--- src/rtl/bp_pkg.sv ---
// bp_pkg: shared branch-predictor counter types, constants and saturating update
package bp_pkg;
  localparam int BP_CNT_W = 2;
  localparam int BP_INIT_VAL = 1;
  typedef enum logic {ST_INIT, ST_RUN} state_t;
  function automatic logic [BP_CNT_W-1:0] sat_update(input logic [BP_CNT_W-1:0] old, input logic taken);
    return taken ? ((&old) ? old : old + 1'b1) : ((old == '0) ? old : old - 1'b1);
  endfunction
endpackage

--- src/rtl/rr_arb2.sv ---
// rr_arb2: two-way round-robin arbiter, favours the source not granted last
module rr_arb2 (
  input  logic clk,
  input  logic reset,
  input  logic i_en,
  input  logic i_valid0,
  input  logic i_valid1,
  output logic o_grant0,
  output logic o_grant1
);
  logic r_rr_last;
  assign o_grant0 = i_en & i_valid0 & (~i_valid1 | r_rr_last);
  assign o_grant1 = i_en & i_valid1 & (~i_valid0 | ~r_rr_last);
  // remember the last winner; reset value 1 lets source 0 win first
  always_ff @(posedge clk)
    if (reset) r_rr_last <= 1'b1;
    else if (o_grant0 | o_grant1) r_rr_last <= o_grant1;
endmodule

--- src/rtl/bht_update_ctrl.sv ---
// bht_update_ctrl: init sweep plus arbitrated read-modify-write of BHT counters
module bht_update_ctrl
  import bp_pkg::*;
#(
  parameter int ADDR_W = 8,
  parameter int DEPTH = 256,
  parameter int CNT_W = BP_CNT_W,
  parameter int INIT_VAL = BP_INIT_VAL
) (
  input  logic              clk,
  input  logic              reset,
  input  logic              req0_valid,
  output logic              req0_ready,
  input  logic [ADDR_W-1:0] req0_idx,
  input  logic              req0_taken,
  input  logic              req1_valid,
  output logic              req1_ready,
  input  logic [ADDR_W-1:0] req1_idx,
  input  logic              req1_taken,
  output logic [ADDR_W-1:0] tbl_raddr,
  input  logic [CNT_W-1:0]  tbl_rdata,
  output logic              tbl_we,
  output logic [ADDR_W-1:0] tbl_waddr,
  output logic [CNT_W-1:0]  tbl_wdata,
  output logic              init_done
);
  state_t             r_state, w_state_nxt;
  logic [ADDR_W-1:0]  r_cnt;
  logic               r_s1_v;
  logic [ADDR_W-1:0]  r_s1_addr;
  logic [CNT_W-1:0]   r_s1_data;
  logic               w_run, w_grant, w_taken;
  logic [CNT_W-1:0]   w_old, w_new;
  assign w_run = (r_state == ST_RUN) & ~reset;
  assign init_done = w_run;
  rr_arb2 u_arb (
    .clk      (clk),
    .reset    (reset),
    .i_en     (w_run),
    .i_valid0 (req0_valid),
    .i_valid1 (req1_valid),
    .o_grant0 (req0_ready),
    .o_grant1 (req1_ready)
  );
  assign w_grant = req0_ready | req1_ready;
  assign tbl_raddr = req1_ready ? req1_idx : req0_idx;
  assign w_taken = req1_ready ? req1_taken : req0_taken;
  assign w_old = (r_s1_v && r_s1_addr == tbl_raddr) ? r_s1_data : tbl_rdata;
  assign w_new = sat_update(w_old, w_taken);
  // state register
  always_ff @(posedge clk)
    if (reset) r_state <= ST_INIT;
    else r_state <= w_state_nxt;
  // next state and write port: sweep writes in INIT, S1 writes in RUN, nothing under reset
  always_comb begin
    w_state_nxt = (r_state == ST_INIT && r_cnt == ADDR_W'(DEPTH - 1)) ? ST_RUN : r_state;
    tbl_we = ~reset & ((r_state == ST_INIT) | r_s1_v);
    tbl_waddr = reset ? '0 : (r_state == ST_INIT) ? r_cnt : r_s1_addr;
    tbl_wdata = reset ? '0 : (r_state == ST_INIT) ? CNT_W'(INIT_VAL) : r_s1_data;
  end
  // sweep counter and the S1 write-back register
  always_ff @(posedge clk)
    if (reset) begin
      r_cnt <= '0;
      r_s1_v <= 1'b0;
      r_s1_addr <= '0;
      r_s1_data <= '0;
    end else begin
      if (r_state == ST_INIT) r_cnt <= r_cnt + 1'b1;
      r_s1_v <= w_grant;
      if (w_grant) begin
        r_s1_addr <= tbl_raddr;
        r_s1_data <= w_new;
      end
    end
endmodule

--- config.mk ---
export PLATFORM = ihp-sg13g2
export DESIGN_NAME = bht_update_ctrl
export DESIGN_NICKNAME = d
export VERILOG_FILES = /design/src/rtl/bp_pkg.sv /design/src/rtl/rr_arb2.sv /design/src/rtl/bht_update_ctrl.sv
export SDC_FILE = /design/constraint.sdc
export NUM_CORES = 1
export LEC_CHECK = 0
export BUFFER_PORTS_ARGS = -buffer_cell sg13g2_buf_2
export CAP_MARGIN = 10
export CELL_PAD_IN_SITES_DETAIL_PLACEMENT = 2
export CELL_PAD_IN_SITES_GLOBAL_PLACEMENT = 2
export CORE_AREA = 18 18 106 109
export CTS_BUF_LIST = sg13g2_buf_8
export DETAILED_ROUTE_END_ITERATION = 8
export DIE_AREA = 0 0 124 127
export GPL_TIMING_DRIVEN = 0
export MAX_ROUTING_LAYER = Metal4
export PLACE_DENSITY = 0.95
export SYNTH_ARGS = -nofsm -noshare
export SYNTH_HDL_FRONTEND = slang
export SYNTH_SLANG_ARGS = --single-unit
--- constraint.sdc ---
create_clock -name clk -period 3.59 [get_ports clk]
set_clock_uncertainty 0.05 [all_clocks]
set_input_delay 0.718 -clock clk [delete_from_list [all_inputs] [get_ports clk]]
set_output_delay 0.718 -clock clk [all_outputs]
set_load 0.01 [all_outputs]
--- ihp-sg13g2_excerpts/config.mk ---
# From ihp-sg13g2/config.mk (excerpt)
# A value set with ?= is a default, which the design's own settings replace.
export DONT_USE_CELLS += \
sg13g2_lgcp_1 \
sg13g2_sighold \
sg13g2_slgcp_1 \
sg13g2_dfrbp_2
export IO_PLACER_V ?= Metal2
export IO_PLACER_H ?= Metal3
export MIN_ROUTING_LAYER    ?= Metal2
export MAX_ROUTING_LAYER    ?= Metal5
--- ihp-sg13g2_excerpts/tech.lef ---
# From ihp-sg13g2/lef/sg13g2_tech.lef (excerpt)
LAYER Metal2
  TYPE ROUTING ;
  DIRECTION VERTICAL ;
  PITCH 0.48 ;
  WIDTH 0.20 ;
END Metal2
LAYER Metal3
  TYPE ROUTING ;
  DIRECTION HORIZONTAL ;
  PITCH 0.42 ;
  WIDTH 0.20 ;
END Metal3
LAYER Metal4
  TYPE ROUTING ;
  DIRECTION VERTICAL ;
  PITCH 0.48 ;
  WIDTH 0.20 ;
END Metal4
LAYER Metal5
  TYPE ROUTING ;
  DIRECTION HORIZONTAL ;
  PITCH 0.42 ;
  WIDTH 0.20 ;
END Metal5
# From ihp-sg13g2/lef/sg13g2_stdcell.lef (excerpt)
SITE CoreSite
  CLASS CORE ;
  SIZE 0.48 BY 3.78 ;
END CoreSite
--- ihp-sg13g2_excerpts/setRC.tcl ---
# From ihp-sg13g2/setRC.tcl (excerpt)
# kohm/um and pF/um, for estimates until the routed wires are extracted.
set_layer_rc -layer Metal2 -resistance 2.53519E-03 -capacitance 1.69121E-04
set_layer_rc -layer Metal3 -resistance 1.54329E-03 -capacitance 1.82832E-04
set_layer_rc -layer Metal4 -resistance 6.31424E-04 -capacitance 1.66454E-04
set_layer_rc -layer Metal5 -resistance 6.84051E-04 -capacitance 8.57431E-05
set_wire_rc -signal -resistance 2.07259E-03 -capacitance 1.73072E-04
set_wire_rc -clock -resistance 2.48603E-03 -capacitance 1.44812E-04
--- ihp-sg13g2_excerpts/cells.lib ---
/* An excerpt, not the whole library; the values are those that the flow read. It holds, for a
   selection of cell families, the type with the most instances after synthesis of the first run. It
   also covers part of the worst setup path after synthesis of the first run. Some of that path's
   arcs have their delay table, with only the index points near the path's slews and loads. Where
   several tables fit an arc's edges, the slowest sets its delay; tables that set no delay on this
   path are left out. The other tables are samples, cut to their first index points. Everything else
   is left out. */
/* ihp-sg13g2/lib/sg13g2_stdcell_typ_1p20V_25C.lib */
library (sg13g2_stdcell_typ_1p20V_25C) {
  delay_model : table_lookup;
  capacitive_load_unit (1,pf);
  leakage_power_unit : "1pW";
  time_unit : "1ns";
  voltage_unit : "1V";
  nom_temperature : 25;
  nom_voltage : 1.2;
  operating_conditions (sg13g2_stdcell_typ_1p20V_25C) {
    process : 1;
    temperature : 25;
    voltage : 1.2;
  }
  power_lut_template (POWER_7x7ds1) {
    variable_1 : input_transition_time;
    variable_2 : total_output_net_capacitance;
  }
  lu_table_template (TIMING_DELAY_7x7ds1) {
    variable_1 : input_net_transition;
    variable_2 : total_output_net_capacitance;
  }
  power_lut_template (passive_POWER_7x1ds1) {
    variable_1 : input_transition_time;
  }
  cell (sg13g2_a21oi_1) {
    area : 9.072;
    cell_leakage_power : 114.477;
    pin (Y) {
      direction : "output";
      function : "!((A1*A2)+B1)";
    }
    pin (A1) {
      direction : "input";
      capacitance : 0.00301392;
    }
    pin (A2) {
      direction : "input";
      capacitance : 0.00304949;
    }
    pin (B1) {
      direction : "input";
      capacitance : 0.00287829;
    }
  }
  cell (sg13g2_buf_2) {
    area : 9.072;
    pin (X) {
      direction : "output";
      function : "A";
      timing () {
        related_pin : "A";
        timing_sense : positive_unate;
        timing_type : combinational;
        cell_fall (TIMING_DELAY_7x7ds1) {
          index_1 ("0.0186, 0.0966");
          index_2 ("0.001, 0.0468");
          values ( \
            "0.0610477, 0.122568", \
            "0.0973287, 0.160149" \
          );
        }
      }
    }
    pin (A) {
      direction : "input";
      capacitance : 0.00261926;
    }
  }
  cell (sg13g2_buf_4) {
    area : 14.5152;
    pin (X) {
      direction : "output";
      function : "A";
      timing () {
        related_pin : "A";
        timing_sense : positive_unate;
        timing_type : combinational;
        cell_fall (TIMING_DELAY_7x7ds1) {
          index_1 ("0.0186, 0.0966");
          index_2 ("0.001, 0.0936, 0.156");
          values ( \
            "0.0624446, 0.126646, 0.162059", \
            "0.0998451, 0.165055, 0.200625" \
          );
        }
      }
    }
    pin (A) {
      direction : "input";
      capacitance : 0.00370215;
    }
  }
  cell (sg13g2_dfrbpq_1) {
    area : 48.9888;
    cell_leakage_power : 510.516;
    pin (Q) {
      direction : "output";
      function : "IQ";
    }
    pin (CLK) {
      direction : "input";
      capacitance : 0.00276968;
      internal_power () {
        rise_power (passive_POWER_7x1ds1) {
          index_1 ("0.0186, 0.0966");
          values ( \
            "0.0110468, 0.0106605" \
          );
        }
      }
    }
    pin (D) {
      direction : "input";
      capacitance : 0.00141962;
    }
    pin (RESET_B) {
      direction : "input";
      capacitance : 0.00508666;
    }
    ff (IQ,IQN) {
      clear : "RESET_B'";
      clocked_on : "CLK";
      next_state : "D";
    }
  }
  cell (sg13g2_inv_1) {
    area : 5.4432;
    cell_leakage_power : 63.0032;
    pin (Y) {
      direction : "output";
      function : "!(A)";
    }
    pin (A) {
      direction : "input";
      capacitance : 0.00286745;
    }
  }
  cell (sg13g2_mux2_1) {
    area : 18.144;
    pin (X) {
      direction : "output";
      function : "(!S*A0)+(S*A1)";
      timing () {
        related_pin : "S";
        timing_sense : negative_unate;
        timing_type : combinational;
        when : "(A0 * !A1)";
        cell_rise (TIMING_DELAY_7x7ds1) {
          index_1 ("0.0186, 0.0966");
          index_2 ("0.001, 0.0234, 0.039");
          values ( \
            "0.115562, 0.184804, 0.228487", \
            "0.148863, 0.218209, 0.261906" \
          );
        }
      }
    }
    pin (A0) {
      direction : "input";
      capacitance : 0.00278055;
    }
    pin (A1) {
      direction : "input";
      capacitance : 0.00288461;
    }
    pin (S) {
      direction : "input";
      capacitance : 0.00505031;
    }
  }
  cell (sg13g2_nand3_1) {
    area : 9.072;
    pin (Y) {
      direction : "output";
      function : "!(A*B*C)";
      timing () {
        related_pin : "B";
        timing_sense : negative_unate;
        timing_type : combinational;
        cell_fall (TIMING_DELAY_7x7ds1) {
          index_1 ("0.0966, 0.174");
          index_2 ("0.001, 0.0234");
          values ( \
            "0.0793009, 0.223065", \
            "0.0964369, 0.254611" \
          );
        }
      }
    }
    pin (A) {
      direction : "input";
      capacitance : 0.00287977;
    }
    pin (B) {
      direction : "input";
      capacitance : 0.00300949;
    }
    pin (C) {
      direction : "input";
      capacitance : 0.00297917;
    }
  }
  cell (sg13g2_nor2_1) {
    area : 7.2576;
    cell_leakage_power : 82.9235;
    pin (Y) {
      direction : "output";
      function : "!(A+B)";
      internal_power () {
        related_pin : "B";
        rise_power (POWER_7x7ds1) {
          index_1 ("0.0186, 0.0966, 0.174");
          index_2 ("0.001, 0.0234, 0.039");
          values ( \
            "0.00214703, 0.00254861, 0.00255102", \
            "0.00206685, 0.00230515, 0.00233929", \
            "0.00221496, 0.00228389, 0.00230219" \
          );
        }
      }
    }
    pin (A) {
      direction : "input";
      capacitance : 0.00304068;
    }
    pin (B) {
      direction : "input";
      capacitance : 0.00291906;
    }
  }
  cell (sg13g2_nor2b_2) {
    area : 12.7008;
    pin (Y) {
      direction : "output";
      function : "!(A+!B_N)";
      timing () {
        related_pin : "A";
        timing_sense : negative_unate;
        timing_type : combinational;
        cell_rise (TIMING_DELAY_7x7ds1) {
          index_1 ("0.0186, 0.0966");
          index_2 ("0.001, 0.0468");
          values ( \
            "0.0307219, 0.166918", \
            "0.0513053, 0.202243" \
          );
        }
      }
    }
    pin (A) {
      direction : "input";
      capacitance : 0.00567165;
    }
    pin (B_N) {
      direction : "input";
      capacitance : 0.00268047;
    }
  }
}
### Use of the excerpt's cells after synthesis of the first run

Instances and area:

| cell type | number | total area (µm²) |
|---|---|---|
| nor2_1 | 32 | 232.2 |
| dfrbpq_1 | 21 | 1028.8 |
| a21oi_1 | 18 | 163.3 |
| inv_1 | 13 | 70.8 |
| mux2_1 | 11 | 199.6 |
| nand3_1 | 4 | 36.3 |
| buf_4 | 1 | 14.5 |
| nor2b_2 | 1 | 12.7 |
| buf_2 | 1 | 9.1 |
| other types (17) | 90 | 925.3 |
| total | 192 | 2692.5 |

### Cell delays on the worst setup path before layout of the first run

OpenSTA, ideal clock, no wires.

| launch | value |
|---|---|
| kind | input to output |
| input arrival | 0.7180 ns |

Arc by arc:

| cell type | arc | edges | slew at the input (ns) | output load (pF) | cell delay (ns) |
|---|---|---|---|---|---|
| nor2b_2 | A to Y | fall to rise | 0.0000 | 0.0245 | 0.0940 |
| nand3_1 | B to Y | rise to fall | 0.1182 | 0.0036 | 0.1009 |
| buf_4 | A to X | fall to fall | 0.0653 | 0.0231 | 0.1003 |
| buf_2 | A to X | fall to fall | 0.0338 | 0.0437 | 0.1258 |
| mux2_1 | S to X | fall to rise | 0.0777 | 0.0130 | 0.1780 |

| at the end point | value |
|---|---|
| arrival time | 1.3169 ns |
| required time | 2.8220 ns |
| setup slack | 1.5051 ns |

==> results of run 1 <==
==> through the flow <==
step / util (%) / setup slack (ns) / cells / power, mW
floorplan: - / 1.505 / 212 / 0.3445
detailed placement: 43.50 / 1.059 / 265 / 0.3692
CTS: 45.27 / 1.034 / 273 / 0.5429
global route: 45.27 / 0.9586 / 273 / 0.5593
finish: 45.27 / 1.059 / 273 / 0.5395
global placement: 42.74 / 1.249 / 257 / 0.3664
==> area by class of cell <==
class | instances | area, µm² | share of cell area [%]
clock inverter | 3 | 16.33 | 0.4749
multi-input combinational | 148 | 1511 | 43.96
buffer | 9 | 74.39 | 2.164
sequential | 21 | 1029 | 29.92
inverter | 13 | 70.76 | 2.058
clock buffer | 5 | 117.9 | 3.430
timing repair buffer | 53 | 466.3 | 13.56
tie | 21 | 152.4 | 4.433
==> sequential cells by signal (all words and copies together) (netlist names) <==
signal and count:
r_cnt 8, r_s1_addr 8, r_s1_data 2, r_s1_v 1, r_state 1, u_arb.r_rr_last 1
==> routing by layer <==
metal | wire length [µm] | vias up | share of wire, %
Metal5 | 0 | - | 0
Metal4 | 57 | 0 | 0.79
Metal3 | 2913 | 18 | 40
Metal2 | 4261 | 693 | 59
Metal1 | - | 806 | -
==> kinds of logic (layout without fill, tap and decap cells) <==
| kind of cell | after synthesis | in the layout | synth area share (%) |
|---|---|---|---|
| buffers and inverters | 22 | 83 | 5.391 |
| other | 1 | 21 | 0.2695 |
| flip-flops | 21 | 21 | 38.21 |
| AO/OA/AOI/OAI | 32 | 32 | 11.66 |
| multiplexers | 11 | 11 | 7.413 |
| XOR/XNOR | 17 | 17 | 9.165 |
| AND/OR/NAND/NOR | 88 | 88 | 27.90 |
==> power breakdown <==
| part | switching (mW) | internal [mW] |
|---|---|---|
| clock | 0.0675 | 0.105 |
| sequential | 0.00206 | 0.319 |
| combinational | 0.0253 | 0.0206 |
| total | 0.0948 | 0.444 |
==> Yosys cell counts, drive strengths merged <==
cell / number
tiehi: 1
xor2: 8
xnor2: 9
and4: 1
or2: 2
dfrbpq: 21
a221oi: 4
o21ai: 9
and2: 3
a22oi: 1
and3: 2
nand2b: 12
buf: 9
nor3: 10
nand3: 4
or4: 1
nand2: 11
nand4: 5
nor2: 32
mux2: 11
nor2b: 5
a21oi: 18
inv: 13
==> critical path: cells and delay by family <==
| family | cells | cell delay, ns |
|---|---|---|
| buf+inv | 5 | 0.59 |
| mux | 1 | 0.20 |
| simple gates | 2 | 0.25 |
==> how the worst max path moves through the flow <==
stage | startpoint | endpoint | slack [ns] | cells after the start
2_1_floorplan | reset | tbl_raddr[1] | 1.51 | 5
3_3_place_gp | reset | tbl_raddr[7] | 1.25 | 7
3_5_place_dp | reset | tbl_raddr[7] | 1.06 | 8
4_1_cts | reset | tbl_raddr[7] | 1.03 | 8
5_1_grt | reset | tbl_raddr[7] | 0.96 | 8
6_report | reset | tbl_raddr[7] | 1.06 | 8
==> run metrics, run 1 <==
status finished, final reports clean; Hold Fails Final Rpt 0; Ys Warns 1; first-pass GRT wire length 11.53 mm; reg2reg end r_s1_data[0]$_SDFFE_PP0P_; max-fanout violation count 0; drt pass-1 iters 4; grt Metal4 use 0%; drt initial violations 70; Worst R2R Path Depth 7; setup TNS 0 ns; unrepaired setup endpoints after global routing false; PostCTS Resize Cnt 0; Hold Path End r_cnt[1]$_SDFFE_PP0N_; Hold Crit Start r_cnt[1]$_SDFFE_PP0N_; clk sinks 21; flop-to-flop setup slack ~2.0 ns; cell area after synthesis between 2000 and 3000 µm²; placed inst area ~3300 µm²; number of nets in the layout between 200 and 300; crit path kind in -> out; # rows 23; Die Area 15750 µm²; relative slew slack around nine tenths; most common cell after layout, fill and taps aside buf_2; top cells by area, synth dfrbpq_1 (38%), nor2_1 (8.6%), mux2_1 (7.4%), a21oi_1 (6.1%), xnor2_1 (4.9%); Final Setup Violations 0; Crit path top cell by count buf_2; hold slack 0.2969 ns; worst-margin pin slew about 0.25 ns; post-detail-place hpwl a little under 6 mm; Worst R2R Start r_state$_SDFFE_PP0P_; Worst-path clk slew about 0.03 ns; final cycle utilization of the critical path between 70% and 80%; largest net degree at the start of global routing 9; cts hold-fix bufs 0; crit end category output port; final wirelength approximately 7.2 mm; CP Launch Type input pin; syn_area_per_cell roughly 14 µm²; Die Ht roughly 130 µm; clk buf depth 2; RD Place Congestion ~0.66; layout cell share with drive strength beyond 1 about a fifth; synthesis-to-layout area growth 27.70%; DR vias 1517; fin. max-slew vios 0; Die X ~120 µm; global-route usage over all layers between 9 and 10%; post-synthesis cell type count 26; Tapcells 0; Crit path largest cell delay around 0.20 ns; VDD IR max roughly 1.5 mV; I/O pin cnt 46; Fillers between 500 and 600; Clock Latency Late Sink around 0.14 ns; port bufs 45; Starting Density 35.45%; vias per cell roughly 5.6; cell count after synthesis about 190; Inserted Diodes 0; gr ovfl total 0; worst-path maximum fanout 8; worst path required time 2.82 ns; Max Cap Violations 0; cell taking the most area after synthesis dfrbpq_1; CTS tree built; Core ar. roughly 7600 µm²; commonest non-fill, non-tap cells in the layout buf_2 (46), nor2_1 (32), dfrbpq_1 (21), tiehi (21), a21oi_1 (18); hold path depth 2; clk root buf buf_8; WL per Instance approximately 26 µm; fraction of the yosys area taken by sequential cells 38.21%; Min-Delay Path Class reg -> reg; Leak about 260 nW; Remaining DRCs 0; Metal3 Track Usage GR under 10%; Crit-path slowest cell mux2_1; Peak Freq about 0.4 GHz; Metal2 global-route usage 18.29%; Final Cell Area about 3400 µm²; minimum clock period after layout 2.531 ns; initial antenna violation count 0; Worst EP arrival about 1.8 ns; post-CTS setup buffer count 0; GR peak layer Metal2; Final ANT Viol Nets 0; #FFs+latches synth 21; power per cell area between 150 and 200 nW/µm²; CTS H-tree lvls 2; vias in the first global route 1713; post-synth top area share approximately two fifths; CP Cell Sequence buf_2, nor2b_2, nand3_1, buf_4, buf_2, buf_1, mux2_1, buf_2; CTS Buf Count 5
No activity file was read; power rests on OpenSTA's default activity.
==> run 2, diff against run 1 <==
--- a/config.mk
+++ b/config.mk
@@ -9,13 +9,13 @@
 export CAP_MARGIN = 10
 export CELL_PAD_IN_SITES_DETAIL_PLACEMENT = 2
 export CELL_PAD_IN_SITES_GLOBAL_PLACEMENT = 2
-export CORE_AREA = 18 18 106 109
+export CORE_AREA = 18 18 110 113
 export CTS_BUF_LIST = sg13g2_buf_8
 export DETAILED_ROUTE_END_ITERATION = 8
-export DIE_AREA = 0 0 124 127
+export DIE_AREA = 0 0 128 131
 export GPL_TIMING_DRIVEN = 0
 export MAX_ROUTING_LAYER = Metal4
-export PLACE_DENSITY = 0.95
+export PLACE_DENSITY = 0.91
 export SYNTH_ARGS = -nofsm -noshare
 export SYNTH_HDL_FRONTEND = slang
 export SYNTH_SLANG_ARGS = --single-unit
==> constraint.sdc (replaced) <==
create_clock -name clk -period 2.5 [get_ports clk]
set_clock_uncertainty 0.05 [all_clocks]
set_input_delay 0.5 -clock clk [delete_from_list [all_inputs] [get_ports clk]]
set_output_delay 0.5 -clock clk [all_outputs]
set_load 0.01 [all_outputs]
==> run 2 against run 1 <==
Compared with the run above:
- cell area stayed put
- first-iteration DRC count is 31% lower
- utilization fell by 3.9 points
- non-clock buffer count did not move
- critical endpoint unchanged
- highest routed layer unchanged
==> run metrics, run 2 (synthesis results as in run 1) <==
drt pass-1 iters 4 (unchanged); Min-Delay Path Class reg -> reg (unchanged); Starting Density 32.37% (was 35.45%); Fillers 613 (was 543); CP Cell Sequence buf_2, nor2b_2, nand3_1, buf_4, buf_2, buf_1, mux2_1, buf_2 (unchanged); fin. max-slew vios 0 (unchanged); Die Ht 131 µm (was 127 µm); Int Pwr 638.1 µW (was 444.4 µW); setup TNS 0 ns (unchanged); crit path kind in -> out (unchanged); status finished, final reports clean (unchanged); minimum clock period after layout just over 2 ns; Reg power frac 59.4% (about the same); Clock Latency Late Sink 0.14 ns (about the same); CTS Buf Count 5 (unchanged); PostCTS Resize Cnt 0 (unchanged); first-pass GRT wire length 11.43 mm (was 11.53 mm); fin util 41.34% (was 45.27%); Net Sw Frac 17.62% (was 17.58%); drt initial violations 48 (was 70); CP Launch Type input pin (unchanged); cts hold-fix bufs 0 (unchanged); initial antenna violation count 0 (unchanged); Final ANT Viol Nets 0 (unchanged); I/O pin cnt 46 (unchanged); layout cell share with drive strength beyond 1 19.41% (unchanged); vias per cell 5.436 (was 5.557); max-fanout violation count 0 (unchanged); clk root buf buf_8 (unchanged); worst-path maximum fanout 8 (unchanged); WL per Instance 26.71 µm (was 26.49 µm); DRT Metal2 WL 4.300 mm (was 4.261 mm); sequential cell area 1029 µm² (unchanged); Crit path top cell by count buf_2 (unchanged); clk sinks 21 (unchanged); routed wire length on Metal4 41 µm (was 57 µm); relative slew slack 89.55% (was 89.96%); Inserted Diodes 0 (unchanged); power per cell area 225.4 nW/µm² (was 156.9 nW/µm²); Final Setup Violations 0 (unchanged); Die Area 16770 µm² (was 15750 µm²); Remaining DRCs 0 (unchanged); Logic pwr share 8.4% (was 8.5%); worst path required time 1.95 ns (was 2.82 ns); Clock Power Share 32.2% (was 32.1%); post-detail-place hpwl 5.908 mm (was 5.863 mm); Core ar. 8317 µm² (was 7595 µm²); RD Place Congestion 0.6347 (was 0.6567); final cycle utilization of the critical path between 80% and 90%; worst-margin pin slew 0.2621 ns (was 0.2519 ns); Top delay family on crit path buffers and inverters (unchanged); Metal3 Wirelength 2.950 mm (was 2.913 mm); footprint of the multi-input gates 1511 µm² (unchanged); Die X 128 µm (was 124 µm); number of nets in the layout 296 (unchanged); Crit-path slowest cell mux2_1 (unchanged); DR vias 1484 (was 1517); clk buf depth 2 (unchanged); # rows 24 (was 23); Worst-path clk slew 0.03 ns (about the same); Tapcells 0 (unchanged); Hold Fails Final Rpt 0 (unchanged); vias in the first global route 1676 (was 1713); final wirelength 7.292 mm (was 7.232 mm); Crit path largest cell delay 0.21 ns (was 0.20 ns); Max Cap Violations 0 (unchanged); unrepaired setup endpoints after global routing false (unchanged); crit end category output port (unchanged); VDD IR max 2.198 mV (was 1.483 mV); Leak 305.4 nW (was 264.2 nW); Sw Pwr 136.6 µW (was 94.84 µW); synthesis-to-layout area growth 27.70% (unchanged); port bufs 45 (unchanged); WP buf/inv 5 (unchanged); commonest non-fill, non-tap cells in the layout buf_2 (46), nor2_1 (32), dfrbpq_1 (21), tiehi (21), a21oi_1 (18) (unchanged); CTS tree built (unchanged); Largest regs r_cnt: 8 flops, r_s1_addr: 8 flops, r_s1_data: 2 flops (unchanged); largest net degree at the start of global routing 9 (unchanged); gr ovfl total 0 (unchanged); Worst EP arrival 1.52 ns (was 1.76 ns); most common cell after layout, fill and taps aside buf_2 (unchanged); global-route usage over all layers 8.567% (was 9.218%); Peak Freq 0.4826 GHz; post-CTS setup buffer count 0 (unchanged); CTS H-tree lvls 2 (unchanged)
-- run 2: cell counts in the layout (fill, tap and decap cells not counted) --
Identical to the previous run, type by type.
-- run 2: metal layers --
| layer | up-vias | part of all wire, % | GRT usage [%] |
|---|---|---|---|
| Metal1 | 802 | - | - |
| Metal2 | 672 | 59 | 16.45 |
| Metal3 | 10 | 40 | 9.042 |
| Metal4 | 0 | 0.56 | 0.08226 |
| Metal5 | - | 0 | - |
-- run 2: power by group through the flow --
stage          Sequential [mW]  Clock (mW)  Combinational (mW)
3_5_place_dp             0.464           0              0.0649
5_1_grt                  0.460       0.270              0.0729
6_report                 0.460       0.250              0.0651
2_1_floorplan            0.463           0              0.0313
3_3_place_gp             0.464           0              0.0622
4_1_cts                  0.460       0.257              0.0654
-- run 2: path summary, 6_finish.rpt --
| path | from | endpoint | slack (ns) | cells after the start |
|---|---|---|---|---|
| max reg2reg | r_state$_SDFFE_PP0P_ | r_s1_data[0]$_SDFFE_PP0P_ | 0.95 | 7 |
| min | r_cnt[1]$_SDFFE_PP0N_ | r_cnt[1]$_SDFFE_PP0N_ | 0.29 | 2 |
| min reg2reg | r_cnt[1]$_SDFFE_PP0N_ | r_cnt[1]$_SDFFE_PP0N_ | 0.29 | 2 |
| max | reset | tbl_raddr[7] | 0.43 | 8 |
-- run 2: worst min-delay path: stages, from the launching register on --
cell and delay [ns]:
dfrbpq_1 0.19, xnor2_1 0.09, nor2_1 0.03
-- run 2: cell type report --
type | instances | area share [%]
clock buffers | 5 | 3.430
repair buffers | 53 | 13.56
tie cells | 21 | 4.433
plain buffers | 9 | 2.164
flip-flops and latches | 21 | 29.92
clock inverters | 3 | 0.4749
inverters | 13 | 2.058
multi-input cells | 148 | 43.96
-- run 2: through the flow --
| step | std cells | area (µm²) | power, mW | setup slack (ns) | hold WS, ns |
|---|---|---|---|---|---|
| detailed placement | 265 | 3304 | 0.5292 | 0.4180 | 0.2824 |
| floorplan | 212 | 2838 | 0.4946 | 0.8511 | 0.2532 |
| global route | 273 | 3438 | 0.8030 | 0.3212 | 0.3216 |
| finish | 273 | 3438 | 0.7750 | 0.4278 | 0.2872 |
| global placement | 257 | 3246 | 0.5265 | 0.5944 | 0.2760 |
| CTS | 273 | 3438 | 0.7829 | 0.4164 | 0.2910 |
==> run 3, diff against run 2 <==
--- a/config.mk
+++ b/config.mk
@@ -9,13 +9,13 @@
 export CAP_MARGIN = 10
 export CELL_PAD_IN_SITES_DETAIL_PLACEMENT = 2
 export CELL_PAD_IN_SITES_GLOBAL_PLACEMENT = 2
-export CORE_AREA = 18 18 110 113
+export CORE_AREA = 18 18 114 117
 export CTS_BUF_LIST = sg13g2_buf_8
 export DETAILED_ROUTE_END_ITERATION = 8
-export DIE_AREA = 0 0 128 131
+export DIE_AREA = 0 0 132 135
 export GPL_TIMING_DRIVEN = 0
 export MAX_ROUTING_LAYER = Metal4
-export PLACE_DENSITY = 0.91
+export PLACE_DENSITY = 0.88
 export SYNTH_ARGS = -nofsm -noshare
 export SYNTH_HDL_FRONTEND = slang
 export SYNTH_SLANG_ARGS = --single-unit
==> constraint.sdc (replaced) <==
create_clock -name clk -period 1.7 [get_ports clk]
set_clock_uncertainty 0.05 [all_clocks]
set_input_delay 0.34 -clock clk [delete_from_list [all_inputs] [get_ports clk]]
set_output_delay 0.34 -clock clk [all_outputs]
set_load 0.01 [all_outputs]
==> run 3 against run 2 <==
Compared with the run above:
- clock-buffer cell count did not move
- register-to-register slack got worse by 0.73 ns
- combinational power rose by 47%
- via count rose by 0.67%
- clock power rose by 46%
- global-route usage fell by 0.61 points
- critical endpoint unchanged
==> run metrics, run 3 (synthesis results as in run 1) <==
Logic pwr share 8.4% (about the same); vias in the first global route 1656 (was 1676); Sw Pwr 199.6 µW (was 136.6 µW); Max Cap Violations 0 (unchanged); Hold Crit Start r_cnt[1]$_SDFFE_PP0N_ (unchanged); CTS H-tree lvls 2 (unchanged); CTS tree built (unchanged); Peak Freq 0.6368 GHz; Worst R2R Start r_state$_SDFFE_PP0P_ (unchanged); Remaining DRCs 0 (unchanged); clk sinks 21 (unchanged); initial antenna violation count 0 (unchanged); WL per Instance 25.91 µm (was 26.71 µm); most common cell after layout, fill and taps aside buf_2 (unchanged); clk root buf buf_8 (unchanged); post-detail-place hpwl 5.886 mm (was 5.908 mm); Leak 349.8 nW (was 305.4 nW); Reg power frac 59.4% (about the same); Clock Power Share 32.2% (about the same); unrepaired setup endpoints after global routing false (unchanged); gr ovfl total 0 (unchanged); commonest non-fill, non-tap cells in the layout buf_2 (48), nor2_1 (32), dfrbpq_1 (21), tiehi (21), a21oi_1 (18) (was buf_2 (46), nor2_1 (32), dfrbpq_1 (21), tiehi (21), a21oi_1 (18)); port bufs 45 (unchanged); Final Setup Violations 0 (unchanged); power per cell area 329.4 nW/µm² (was 225.4 nW/µm²); # rows 25 (was 24); routed wire length on Metal4 105 µm (was 41 µm); layout cell share with drive strength beyond 1 20.44% (was 19.41%); final wirelength 7.100 mm (was 7.292 mm); largest net degree at the start of global routing 9 (unchanged); worst-margin pin slew 0.2935 ns (was 0.2621 ns); Tapcells 0 (unchanged); worst-path maximum fanout 8 (unchanged); Die Ht 135 µm (was 131 µm); DRT Metal2 WL 4.003 mm (was 4.300 mm); Final ANT Viol Nets 0 (unchanged); relative slew slack 88.30% (was 89.55%); worst path required time 1.31 ns (was 1.95 ns); global-route usage over all layers 7.955% (was 8.567%); Net Sw Frac 17.53% (was 17.62%); vias per cell 5.453 (was 5.436); RD Place Congestion 0.6455 (was 0.6347); Die Area 17820 µm² (was 16770 µm²); Inserted Diodes 0 (unchanged); max-fanout violation count 0 (unchanged); setup TNS 0 ns (unchanged); first-pass GRT wire length 10.99 mm (was 11.43 mm); hold slack 0.2854 ns (was 0.2872 ns); Metal3 Wirelength 2.991 mm (was 2.950 mm); crit end category output port (unchanged); VDD IR max 3.010 mV (was 2.198 mV); Core ar. 9027 µm² (was 8317 µm²); Worst EP arrival 1.18 ns (was 1.52 ns); Int Pwr 938.7 µW (was 638.1 µW); synthesis-to-layout area growth 28.37% (was 27.70%); minimum clock period after layout 1.570 ns; fin. max-slew vios 0 (unchanged); CTS Buf Count 5 (unchanged); Cells after DPL 265 (unchanged); Min-Delay Path Class reg -> reg (unchanged); DR vias 1494 (was 1484); Hold Fails Final Rpt 0 (unchanged); CP Launch Type input pin (unchanged); CP startpoint req0_valid (was reset); status finished, final reports clean (unchanged); clk buf depth 2 (unchanged); Finished Layout Cells 274 (was 273); Clock Latency Late Sink 0.14 ns (about the same); drt initial violations 77 (was 48); Starting Density 29.83% (was 32.37%); final cycle utilization of the critical path between 90 and 100%; total power draw 1.139 mW (was 775.0 µW); Largest regs r_cnt: 8 flops, r_s1_addr: 8 flops, r_s1_data: 2 flops (unchanged); crit path kind in -> out (unchanged); number of nets in the layout 297 (was 296); drt pass-1 iters 4 (unchanged); Worst-path clk slew 0.03 ns (about the same); Die X 132 µm (was 128 µm); I/O pin cnt 46 (unchanged)
-- run 3: critical path, stage by stage --
cell	delay, ns
buf_2	0.07
nand2_1	0.07
nand3_1	0.06
buf_4	0.11
buf_2	0.10
buf_4	0.13
mux2_1	0.20
buf_2	0.10
-- run 3: per-stage QoR --
step | setup WS (ns) | instance area (µm²) | util (%)
6_report | 0.1298 | 3456 | 38.29
5_1_grt | 0.01590 | 3456 | 38.29
4_1_cts | 0.04001 | 3447 | 38.19
3_5_place_dp | -0.07968 | 3304 | 36.60
3_3_place_gp | 0.07012 | 3246 | 35.96
2_1_floorplan | 0.2803 | 2838 | -
-- run 3: worst paths after layout --
kind | end | slack (ns) | cells past startpoint
setup / recovery | tbl_raddr[7] | 0.13 | 8
hold / removal | r_cnt[1]$_SDFFE_PP0N_ | 0.29 | 2
setup reg to reg | r_s1_data[1]$_SDFFE_PP0P_ | 0.22 | 7
hold reg to reg | r_cnt[1]$_SDFFE_PP0N_ | 0.29 | 2
-- run 3: per-layer routing --
metal | vias up | track usage (%) | share of wire [%]
Metal3 | 12 | 8.327 | 42
Metal1 | 800 | - | -
Metal5 | - | - | 0
Metal2 | 682 | 15.40 | 56
Metal4 | 0 | 0 | 1.5
-- run 3: final cells by class --
| type | instances | area (µm²) |
|---|---|---|
| sequential | 21 | 1029 |
| inverter | 13 | 70.76 |
| tie | 21 | 152.4 |
| clock inverter | 3 | 16.33 |
| clock buffer | 5 | 117.9 |
| timing repair buffer | 54 | 484.4 |
| buffer | 9 | 74.39 |
| multi-input combinational | 148 | 1511 |
| fill | 665 | 5570 |
-- run 3: power groups by stage --
| stage | clock network [mW] | registers (mW) | logic, mW |
|---|---|---|---|
| floorplan | 0 | 0.681 | 0.0460 |
| global placement | 0 | 0.683 | 0.0918 |
| detailed placement | 0 | 0.683 | 0.0966 |
| CTS | 0.374 | 0.677 | 0.0969 |
| global route | 0.391 | 0.677 | 0.108 |
| finish | 0.366 | 0.677 | 0.0958 |
-- run 3: what timing repair did --
action / in CTS / in global routing
setup buffers: 1 / 0
hold buffers: 0 / 0
gates cloned: 0 / 0
setup endpoints to repair: 7 / 8
gates resized for setup: 1 / 3
